File: src/rtl/rsa_operand_loader_pkg.sv
// Shared types and constants for the RSA operand loader.
// Defines the default operand width, the loader state enum and the bytes-per-word helper.
package rsa_pkg;

    localparam int unsigned WORD_SIZE = 32;

    typedef enum logic [2:0] {
        RX_TEXT,
        RX_KEY,
        RX_MOD,
        CHECK,
        LOAD,
        RUN
    } state_e;

    function automatic int unsigned bytes_per_word(input int unsigned word_size);
        return word_size / 8;
    endfunction

endpackage

File: src/rtl/rsa_operand_loader_byte_word_shifter.sv
// One operand word register that shifts a byte in at the LSB end.
// Clear is synchronous and takes priority over enable.
module byte_word_shifter #(
    parameter int unsigned WordSize = rsa_pkg::WORD_SIZE
) (
    input  logic                clk,
    input  logic                clear,
    input  logic                enable,
    input  logic [7:0]          byte_in,
    output logic [WordSize-1:0] word
);

    logic [WordSize-1:0] word_q;
    logic [WordSize-1:0] word_d;

    always_comb begin
        word_d = word_q;
        if (clear) begin
            word_d = '0;
        end else if (enable) begin
            word_d = {word_q[WordSize-9:0], byte_in};
        end
    end

    always_ff @(posedge clk) begin
        word_q <= word_d;
    end

    assign word = word_q;

endmodule

File: src/rtl/rsa_operand_loader.sv
// Byte-serial frame loader (text, key, mod) in front of the RSA exponentiation datapath.
// Define RSA_MOD_CHECK_EN to reject frames whose modulus is even or below 3.
module rsa_operand_loader
    import rsa_pkg::*;
#(
    parameter int unsigned WordSize   = rsa_pkg::WORD_SIZE,
    parameter int unsigned LoadCycles = 2
) (
    input  logic                clk,
    input  logic                reset,
    input  logic [7:0]          rx_data,
    input  logic                rx_valid,
    output logic                rx_ready,
    output logic [WordSize-1:0] input_text,
    output logic [WordSize-1:0] key,
    output logic [WordSize-1:0] mod,
    output logic                load,
    output logic                running,
    input  logic                over,
    output logic                busy,
    output logic                frame_err
);

    localparam int unsigned BPW = bytes_per_word(WordSize);
    localparam int unsigned CW  = (BPW > 1) ? $clog2(BPW) : 1;
    localparam int unsigned LW  = (LoadCycles > 1) ? $clog2(LoadCycles) : 1;
    localparam logic [CW-1:0] LAST_BYTE = CW'(BPW - 1);
    localparam logic [LW-1:0] LAST_LOAD = LW'(LoadCycles - 1);

    state_e        state_q, state_d;
    logic [CW-1:0] byte_cnt_q, byte_cnt_d;
    logic [LW-1:0] load_cnt_q, load_cnt_d;
    logic          run_first_q, run_first_d;
    logic          rx_ready_q, rx_ready_d;
    logic          load_q, load_d;
    logic          running_q, running_d;
    logic          busy_q, busy_d;
    logic          frame_err_q, frame_err_d;

    logic accept;
    logic word_done;
    logic mod_ok;
    logic shift_text, shift_key, shift_mod;

    assign accept     = rx_valid && rx_ready_q;
    assign word_done  = accept && (byte_cnt_q == LAST_BYTE);
    assign shift_text = accept && (state_q == RX_TEXT);
    assign shift_key  = accept && (state_q == RX_KEY);
    assign shift_mod  = accept && (state_q == RX_MOD);

`ifdef RSA_MOD_CHECK_EN
    assign mod_ok = mod[0] && (mod > WordSize'(2));
`else
    assign mod_ok = 1'b1;
`endif

    // Outputs are derived from the next state so they are registered yet line up with the state.
    always_comb begin
        state_d     = state_q;
        byte_cnt_d  = byte_cnt_q;
        load_cnt_d  = load_cnt_q;
        run_first_d = 1'b0;
        frame_err_d = 1'b0;

        if (accept) begin
            byte_cnt_d = word_done ? '0 : byte_cnt_q + 1'b1;
        end

        case (state_q)
            RX_TEXT: if (word_done) state_d = RX_KEY;
            RX_KEY:  if (word_done) state_d = RX_MOD;
            RX_MOD:  if (word_done) state_d = CHECK;
            CHECK: begin
                if (mod_ok) begin
                    state_d    = LOAD;
                    load_cnt_d = '0;
                end else begin
                    state_d     = RX_TEXT;
                    frame_err_d = 1'b1;
                end
            end
            LOAD: begin
                if (load_cnt_q == LAST_LOAD) begin
                    state_d     = RUN;
                    run_first_d = 1'b1;
                end else begin
                    load_cnt_d = load_cnt_q + 1'b1;
                end
            end
            // A stale over from the previous operation may still be high on the first RUN cycle.
            RUN:     if (over && !run_first_q) state_d = RX_TEXT;
            default: state_d = RX_TEXT;
        endcase

        rx_ready_d = (state_d == RX_TEXT) || (state_d == RX_KEY) || (state_d == RX_MOD);
        load_d     = (state_d == LOAD);
        running_d  = (state_d == RUN);
        busy_d     = (state_d == CHECK) || (state_d == LOAD) || (state_d == RUN);
    end

    always_ff @(posedge clk) begin
        if (reset) begin
            state_q     <= RX_TEXT;
            byte_cnt_q  <= '0;
            load_cnt_q  <= '0;
            run_first_q <= 1'b0;
            rx_ready_q  <= 1'b1;
            load_q      <= 1'b0;
            running_q   <= 1'b0;
            busy_q      <= 1'b0;
            frame_err_q <= 1'b0;
        end else begin
            state_q     <= state_d;
            byte_cnt_q  <= byte_cnt_d;
            load_cnt_q  <= load_cnt_d;
            run_first_q <= run_first_d;
            rx_ready_q  <= rx_ready_d;
            load_q      <= load_d;
            running_q   <= running_d;
            busy_q      <= busy_d;
            frame_err_q <= frame_err_d;
        end
    end

    byte_word_shifter #(.WordSize(WordSize)) u_text (
        .clk     (clk),
        .clear   (reset),
        .enable  (shift_text),
        .byte_in (rx_data),
        .word    (input_text)
    );

    byte_word_shifter #(.WordSize(WordSize)) u_key (
        .clk     (clk),
        .clear   (reset),
        .enable  (shift_key),
        .byte_in (rx_data),
        .word    (key)
    );

    byte_word_shifter #(.WordSize(WordSize)) u_mod (
        .clk     (clk),
        .clear   (reset),
        .enable  (shift_mod),
        .byte_in (rx_data),
        .word    (mod)
    );

    assign rx_ready  = rx_ready_q;
    assign load      = load_q;
    assign running   = running_q;
    assign busy      = busy_q;
    assign frame_err = frame_err_q;

endmodule

File: config.mk
export PLATFORM = ihp-sg13g2
export DESIGN_NAME = rsa_operand_loader
export DESIGN_NICKNAME = d
export VERILOG_FILES = /design/src/rtl/rsa_operand_loader_pkg.sv /design/src/rtl/rsa_operand_loader_byte_word_shifter.sv /design/src/rtl/rsa_operand_loader.sv
export SDC_FILE = /design/constraint.sdc
export NUM_CORES = 1
export LEC_CHECK = 0
export ABC_AREA = 1
export CAP_MARGIN = 10
export CORE_MARGIN = 20
export CORE_UTILIZATION = 55
export CTS_CLUSTER_SIZE = 5
export DETAILED_ROUTE_END_ITERATION = 7
export DONT_BUFFER_PORTS = 1
export GPL_TIMING_DRIVEN = 0
export PLACE_DENSITY_LB_ADDON = 0.3
export SYNTH_ARGS = -nofsm -noshare
export SYNTH_HDL_FRONTEND = slang
export SYNTH_SLANG_ARGS = --single-unit
File: constraint.sdc
create_clock -name clk -period 2.57 [get_ports clk]
set_input_delay 0.257 -clock clk [delete_from_list [all_inputs] [get_ports clk]]
set_output_delay 0.257 -clock clk [all_outputs]
set_load 0.005 [all_outputs]
==> flow_summary.toml, run 1 <==
[status]
status = "complete, but fails checks"
violations = "fanout limit"

[floorplan]
core-area_um2 = 14900
taps = 0
start_util_pct = 56.5
die_area_um2 = 26800
fp.dieH_um = 164
dieWidth_um = 164
io_pins = 113
rows = 32

[power_and_ir_drop]
max-vdd-ir-drop_uv = 6000
p_leak_nw = 364
total_power_mw = 3.30
cellPowerDensity_nw_per_um2 = 336

[clock_network]
cts_max_level = 4
cts_tree = "built"
cts-buffers-inserted = 17
clock_sinks = 107
cts_resized = 0
clk_pin_slew_worst_paths_ns = 0.04
clk_latency_ns = 0.34
post-cts-setup-buffers = 0
clock-root-buffer = "buf_4"
cts_hold_buf = 0
clockBufferDepth = 2

[grt]
grt_max_degree = 17
grt_pass1_wl_mm = 25.1
antenna_found_initial = 0
grt_pass1_vias = 3490
track_usage_pct = 8.49
grt.overflow.total = 0

[job]
drv_cap = 0

[layout]
utilization_pct = 66.0
area_growth_pct = 16.9
drive_gt1_share_pct = 7.68
seq_area_um2 = 5240
final_nets = 647
insertedDiodeCount = 0
multi_input_area_um2 = 2110
nFillCells = 755

[yosys]
synth-main-ff-cell = "dfrbpq_1"
syn_inst = 478
ys_types = 19
synth_area_um2 = 8430
ys_top_cells_by_count = "dfrbpq_1 (107), a21oi_1 (103), inv_1 (98)"
synth_top_area_share_pct = 62.2
synth_top_area_cell = "dfrbpq_1"
syn_area_per_cell_um2 = 17.6
yosys_warnings = 1
yosysMostFrequentCell = "dfrbpq_1"
synth.area.top_cells = "dfrbpq_1 (62%), a21oi_1 (11%), o21ai_1 (10%)"
ys_ff_latch = 107
synth_seq_area_share_pct = 62.2

[placed_design]
dp_slack_ns = 1.04
io_buffers = 0
routabilityCongestion = 0.524
hpwl_mm = 13.4

[drt]
drtPass1Iterations = 4
wl_metal2_mm = 9.33
vias = 3390
routed_wl_mm = 16.3
viasPerCell = 5.31
wl_metal3_mm = 6.78
drcViolationCount = 0
ant_nets = 0
avgRoutedWirePerCell_um = 25.5
drtIter0Drc = 185
wl_metal4_um = 159

[timing]
fanout_violations = 1
hold_violations = 0
fin_ws_ns = 1.17
clock-skew-final_ns = 0.00392
fin_setup_tns_ns = 0
rsz0062_at_grt = "no"
fin_crit_sh_pct = 54.4
worst_slew_pin_slew_ns = 0.247
fmax_ghz = 0.715
slew_viol_final = 0
fin_crit_ns = 1.40
setup_viol = 0
maxSlewHeadroom_pct = 90.2

[worst_setup_path]
rrSetupSlack_ns = 1.17
cp-startpoint = "state_q[1]"
reg2regPathDepth = 9
endpoint_kind = "register"
required_ns = 2.79
worstPathArrival_ns = 1.61
rr_startpoint = "state_q[1]"
r2r-end = "u_mod.word[8]"
crit_path_max_fanout = 8
path_class = "reg2reg"
crit_path_start_kind = "register"

[hold_path]
hold_path_depth = 2
holdPathEnd = "u_text.word[1]"
min_path_type = "in2reg"
min_from = "rx_data[1]"
-- final cells by class --
cell class,instances,area share (%)
Buffer,33,5.08
Timing Repair Buffer,32,2.36
Clock inverter,5,0.276
Sequential cell,107,53.2
Multi-Input combinational cell,234,21.4
Clock buffer,17,3.98
Tie cell,108,7.96
Inverter,102,5.71
-- metal layers --
layer   vias up  share of wire [%]  GRT usage (%)
Metal2     1510                 57           22.4
Metal4        0               0.98              0
Metal1     1840                  -              -
Metal5        -                  0              0
Metal3       40                 42           12.7
-- power by group --
part | internal [mW] | total (mW) | switching (mW)
registers | 2.30 | 2.32 | 0.0269
clock network | 0.476 | 0.860 | 0.384
logic | 0.0394 | 0.119 | 0.0801
total | 2.81 | 3.30 | 0.491
-- placed cells by master, fill, tap and decap left out --
master      n
buf_1      40
tiehi     107
buf_4      14
nand3_1     2
nand2b_1    1
dfrbpq_1  107
buf_2       2
nand3b_1    1
tielo       1
nor2_1      6
nor3_1      1
a21oi_1   103
nor2b_1     4
buf_8      26
o21ai_1    97
inv_2       4
nor3_2      3
inv_1     103
nand2_1    16
-- worst max-delay path: stages, from the launching register on --
cell and delay (ns):
dfrbpq_1 0.26, inv_2 0.06, nor3_2 0.12, nand2_1 0.08
buf_4 0.10, buf_1 0.19, buf_8 0.13, buf_1 0.14
o21ai_1 0.13, a21oi_1 0.06
-- kinds of logic after synthesis --
family / count (synthesis) / share of synthesized area [%]
other: 2 / 0.172
AO/OA/AOI/OAI: 200 / 21.5
flip-flops: 107 / 62.2
buffers and inverters: 135 / 12.6
AND/OR/NAND/NOR: 34 / 3.49
-- sequential cells by signal (all words and copies together) (netlist names) --
register	count
state_q	3
load_cnt_q	1
load	1
u_key.word	32
rx_ready	1
running	1
byte_cnt_q	2
u_mod.word	32
u_text.word	32
busy	1
run_first_q	1
-- how the worst max path moves through the flow --
stage | endpoint | slack (ns) | depth (start not counted)
floorplan | u_mod.word[10] | 1.71 | 7
global placement | u_key.word[1] | 1.56 | 5
detailed placement | u_key.word[12] | 1.04 | 9
CTS | u_mod.word[19] | 1.16 | 9
global route | u_mod.word[22] | 1.04 | 9
finish | u_mod.word[8] | 1.17 | 9
-- metrics by stage --
step	instances	hold WS (ns)	area, µm²
5_1_grt	638	0.0307	9850
4_1_cts	638	0.0483	9850
3_5_place_dp	616	0.289	9430
6_report	638	0.0597	9850
3_3_place_gp	584	0.274	9200
2_1_floorplan	584	0.264	9200
No activity file was read; power rests on OpenSTA's default activity.
==> inputs of run 2 (changes only) <==
clock period = 1.45 ns   (was 2.57 ns; I/O delays follow)
==> run 2 against run 1 <==
The run still ends with fanout limit unresolved. Final area increased by 1.5%. Die area unchanged. Core utilization increased by 1.0 points. Combinational power increased by 97%. Critical path depth decreased by 1. Total power increased by 78%. Critical path type unchanged.
==> flow_summary.toml, run 2 (synthesis results as in run 1) <==
[floorplan]
die_area_um2 = 26800
taps = 0
core-area_um2 = 14900
fp.dieH_um = 164
start_util_pct = 56.5
io_pins = 113
rows = 32
dieWidth_um = 164

[layout]
final_area_um2 = 10000
final_common_cell = "tiehi"
instances_no_fill = 647
final_cell_mix = "tiehi (107), dfrbpq_1 (106), inv_1 (103), a21oi_1 (103), o21ai_1 (97)"
final_nets = 656
insertedDiodeCount = 0
utilization_pct = 67.0
drive_gt1_share_pct = 8.04
area_growth_pct = 18.7

[grt]
grt.overflow.total = 0
grt_pass1_vias = 3531
grt_pass1_wl_mm = 25.5
track_usage_pct = 8.63
grt_max_degree = 17
antenna_found_initial = 0

[timing]
fin_setup_tns_ns = 0
maxSlewHeadroom_pct = 90.7
rsz0062_at_grt = "no"
hold_violations = 0
worst_slew_pin_slew_ns = 0.234
setup_viol = 0
slew_viol_final = 0
fmax_ghz = 0.762
fin_crit_ns = 1.31
fin_crit_sh_pct = 90.5
fanout_violations = 1
clock-skew-final_ns = 0.00390
hold_slack_ns = 0.0452

[worst_setup_path]
endpoint_kind = "register"
worstPathArrival_ns = 1.52
required_ns = 1.66
crit_slowest_cell = "dfrbpq_1"
crit_path_max_fanout = 8
crit_chain = "nor3_2 -> nand2_1 -> buf_4 -> buf_2 -> buf_8 -> buf_1 -> o21ai_1 -> a21oi_1"
crit_path_start_kind = "register"
cp-startpoint = "state_q[2]"
cp-endpoint = "u_mod.word[8]"
reg2regPathDepth = 8
rr_startpoint = "state_q[2]"
rrSetupSlack_ns = 0.14
cpPeakStageDelay_ns = 0.25
path_class = "reg2reg"
r2r-end = "u_mod.word[8]"

[clock_network]
clock_sinks = 107
clockBufferDepth = 2
post-cts-setup-buffers = 0
clock-root-buffer = "buf_4"
cts_tree = "built"
clk_pin_slew_worst_paths_ns = 0.04
cts-buffers-inserted = 17
clk_latency_ns = 0.34
cts_max_level = 4

[placed_design]
dpl.cell_count = 616
hpwl_mm = 13.4
dpl_cell_area_um2 = 9430
routabilityCongestion = 0.524
io_buffers = 0

[power_and_ir_drop]
max-vdd-ir-drop_uv = 10600
cellPowerDensity_nw_per_um2 = 588
power.switching_mw = 0.880
clock_power_share_pct = 25.9
power_frac_comb_pct = 4.0
p_leak_nw = 358
p_sw_share_pct = 15.0
intPower_mw = 5.00
p_seq_share_pct = 70.1

[status]
status = "complete, but fails checks"
violations = "fanout limit"

[job]
drv_cap = 0

[drt]
drtIter0Drc = 194
ant_nets = 0
routed_wl_mm = 16.5
drtPass1Iterations = 4
vias = 3427
avgRoutedWirePerCell_um = 25.5
drcViolationCount = 0
viasPerCell = 5.30

[hold_path]
min_path_type = "in2reg"
[run 2: power groups by stage]
stage          registers [mW]  clock network [mW]  logic (mW)
6_report                 4.12                1.52       0.235
5_1_grt                  4.13                1.66       0.269
4_1_cts                  4.12                1.56       0.230
3_5_place_dp             4.17                   0       0.206
3_3_place_gp             4.17                   0       0.184
2_1_floorplan            4.15                   0       0.156
[run 2: worst min path at each step]
stage	start	end	depth (start not counted)
floorplan	byte_cnt_q[1]	byte_cnt_q[1]	2
global placement	byte_cnt_q[1]	byte_cnt_q[1]	2
detailed placement	load_cnt_q	load_cnt_q	2
CTS	rx_valid	byte_cnt_q[0]	3
global route	over	running	3
finish	over	running	3
[run 2: critical path, delay by kind of cell, from the launching register on]
kind,cells,cell delay [ns]
flops,1,0.25
compound gates,2,0.20
simple gates,2,0.24
buf+inv,4,0.49
[run 2: per-layer routing]
metal	vias up	wire length [µm]	GRT usage (%)
Metal5	-	0	0
Metal2	1529	9460	22.9
Metal3	35	6830	12.8
Metal1	1863	-	-
Metal4	0	188	0
[run 2: through the flow]
step	setup slack, ns	power (mW)
6_report	0.138	5.88
5_1_grt	0.0276	6.06
4_1_cts	0.0449	5.91
3_5_place_dp	0.0290	4.38
3_3_place_gp	0.484	4.35
2_1_floorplan	0.598	4.30
[run 2: repair_timing]
item | 4_1_cts | 5_1_grt
endpoints found under the setup margin | 0 | 21
hold buffers | 9 | 0
resized for setup | 0 | 3
hold endpoints to repair | 31 | 0
[run 2: area by class of cell]
class	count	area, µm²
plain buffers	33	501
clock buffers	17	392
multi-input cells	234	2110
repair buffers	41	383
flip-flops and latches	107	5240
inverters	102	562
tie cells	108	784
fillers	742	4920
clock inverters	5	27.2
==> inputs of run 3 (changes only) <==
GPL_ROUTABILITY_DRIVEN = 1   (was unset)
GPL_TIMING_DRIVEN = unset   (was 0)
SETUP_SLACK_MARGIN = 0.4   (was unset)
==> run 3 against run 2 <==
First-iteration DRC count shrank 43%. Final area shrank 1.2%. The run still ends with fanout limit unresolved. Clock power is essentially flat. Sequential power is essentially flat. Non-clock buffer count shrank 5. Wire length shrank 7.3%. Final cell count shrank 0.77%. Critical path type unchanged. Total power shrank 0.39%. Worst hold slack lost 0.011 ns. Combinational power shrank 8.9%.
==> flow_summary.toml, run 3 (synthesis results as in run 1) <==
[status]
status = "complete, but fails checks"
violations = "fanout limit"

[grt]
grt.overflow.total = 0
grt_max_degree = 17
grt_pass1_vias = 3384
track_usage_pct = 7.75
grt_pass1_wl_mm = 23.1
antenna_found_initial = 0

[placed_design]
io_buffers = 0
dp_slack_ns = 0.215
hpwl_mm = 12.0
dpl_cell_area_um2 = 9090
routabilityCongestion = 0.525

[layout]
final_common_cell = "tiehi"
utilization_pct = 66.2
drive_gt1_share_pct = 8.57
final_cell_mix = "tiehi (107), inv_1 (103), a21oi_1 (103), dfrbpq_1 (103), o21ai_1 (97)"
insertedDiodeCount = 0
area_growth_pct = 17.3
final_nets = 651
final_area_um2 = 9880

[hold_path]
holdPathEnd = "byte_cnt_q[1]"
min_from = "rx_valid"
min_path_type = "in2reg"
hold_path_depth = 4

[floorplan]
rows = 32
dieWidth_um = 164
die_area_um2 = 26800
taps = 0
start_util_pct = 56.5
io_pins = 113
core-area_um2 = 14900
fp.dieH_um = 164

[worst_setup_path]
crit_chain = "inv_2 -> nor3_2 -> nand2_2 -> buf_1 -> o21ai_1 -> a21oi_1"
reg2regPathDepth = 6
cpLargestDelayFamily = "simple AND/OR/NAND/NOR gates"
endpoint_kind = "register"
r2r-end = "u_key.word[5]"
crit_path_start_kind = "register"
crit_path_max_fanout = 8
cpPeakStageDelay_ns = 0.22
rr_startpoint = "state_q[0]"
required_ns = 1.66
rrSetupSlack_ns = 0.41
crit_slowest_cell = "dfrbpq_2"
worstPathArrival_ns = 1.26
path_class = "reg2reg"
path_buf_inv = 2

[clock_network]
clk_latency_ns = 0.34
clock-root-buffer = "buf_4"
clk_pin_slew_worst_paths_ns = 0.04
cts-buffers-inserted = 17
clockBufferDepth = 2
clock_sinks = 107
cts_max_level = 4
cts_tree = "built"

[timing]
fin_crit_sh_pct = 72.0
maxSlewHeadroom_pct = 90.2
setup_viol = 0
fanout_violations = 1
worst_slew_pin_slew_ns = 0.247
fin_crit_ns = 1.04
hold_slack_ns = 0.0340
hold_violations = 0
clock-skew-final_ns = 0.00550
fin_ws_ns = 0.406
rsz0062_at_grt = "yes"
slew_viol_final = 0
fmax_ghz = 0.957
fin_setup_tns_ns = 0

[drt]
viasPerCell = 5.36
drtPass1Iterations = 4
wl_metal3_mm = 6.26
routed.top_layer = "Metal5"
wl_metal2_mm = 8.65
routed_wl_mm = 15.3
ant_nets = 0
avgRoutedWirePerCell_um = 23.8
drtIter0Drc = 111
vias = 3444
drcViolationCount = 0
wl_metal4_um = 327

[power_and_ir_drop]
p_leak_nw = 363
cellPowerDensity_nw_per_um2 = 593
max-vdd-ir-drop_uv = 11800

[job]
drv_cap = 0
==> run 3: cell types whose count changed in the layout (fill, tap and decap cells not counted) <==
cell,previous run,this run
dfrbpq_2,1,4
nand2_1,16,12
inv_4,0,1
buf_1,38,35
buf_2,4,13
inv_2,4,3
dfrbpq_1,106,103
dlygate4sd3_1,9,11
buf_8,26,21
nand2_2,0,4
buf_4,14,6
==> run 3: tightest hold or removal path, delay by kind of cell <==
family	cells	cell delay (ns)
and+or+nand+nor	2	0.08
AOI/OAI and AO/OA	1	0.07
buffers and inverters	1	0.05
==> run 3: worst max path at each step <==
| stage | startpoint | to | slack [ns] | depth (start not counted) |
|---|---|---|---|---|
| 6_report | state_q[0] | u_key.word[5] | 0.41 | 6 |
| 5_1_grt | state_q[0] | u_key.word[5] | 0.31 | 6 |
| 4_1_cts | state_q[1] | u_mod.word[19] | 0.39 | 7 |
| 3_5_place_dp | state_q[1] | u_mod.word[19] | 0.22 | 7 |
| 3_3_place_gp | state_q[1] | u_mod.word[9] | 0.29 | 7 |
| 2_1_floorplan | state_q[1] | u_mod.word[10] | 0.60 | 7 |
==> run 3: layout make-up <==
class                           instances  area (µm²)
Clock buffer                           17         392
Clock inverter                          5        27.2
Fill cell                             742        5040
Inverter                              102         566
Multi-Input combinational cell        234        2120
Sequential cell                       107        5250
Tie cell                              108         784
Timing Repair Buffer                   69         742
==> run 3: routing by layer <==
layer / track usage, % / vias up
Metal1: - / 1844
Metal2: 20.7 / 1524
Metal3: 11.4 / 70
Metal4: 0.0514 / 6
Metal5: 0 / -
==> run 3: repair_timing <==
action / in CTS / in global routing
hold buffers: 11 / 0
gates resized for setup: 15 / 19
endpoints found under the setup margin: 87 / 66
endpoints found under the hold margin: 34 / 0
setup buffers: 2 / 6
pin swaps: 3 / 12
==> run 3: where the power goes <==
part           total [mW]  internal, mW  switching, mW
Sequential           4.12          4.07         0.0475
Clock                1.52         0.843          0.678
Combinational       0.214        0.0719          0.142
Total                5.86          4.99          0.868
==> run 3: through the flow <==
stage,power (mW),std cells
2_1_floorplan,4.30,584
3_3_place_gp,4.33,601
3_5_place_dp,4.34,601
4_1_cts,5.90,636
5_1_grt,6.05,642
6_report,5.86,642
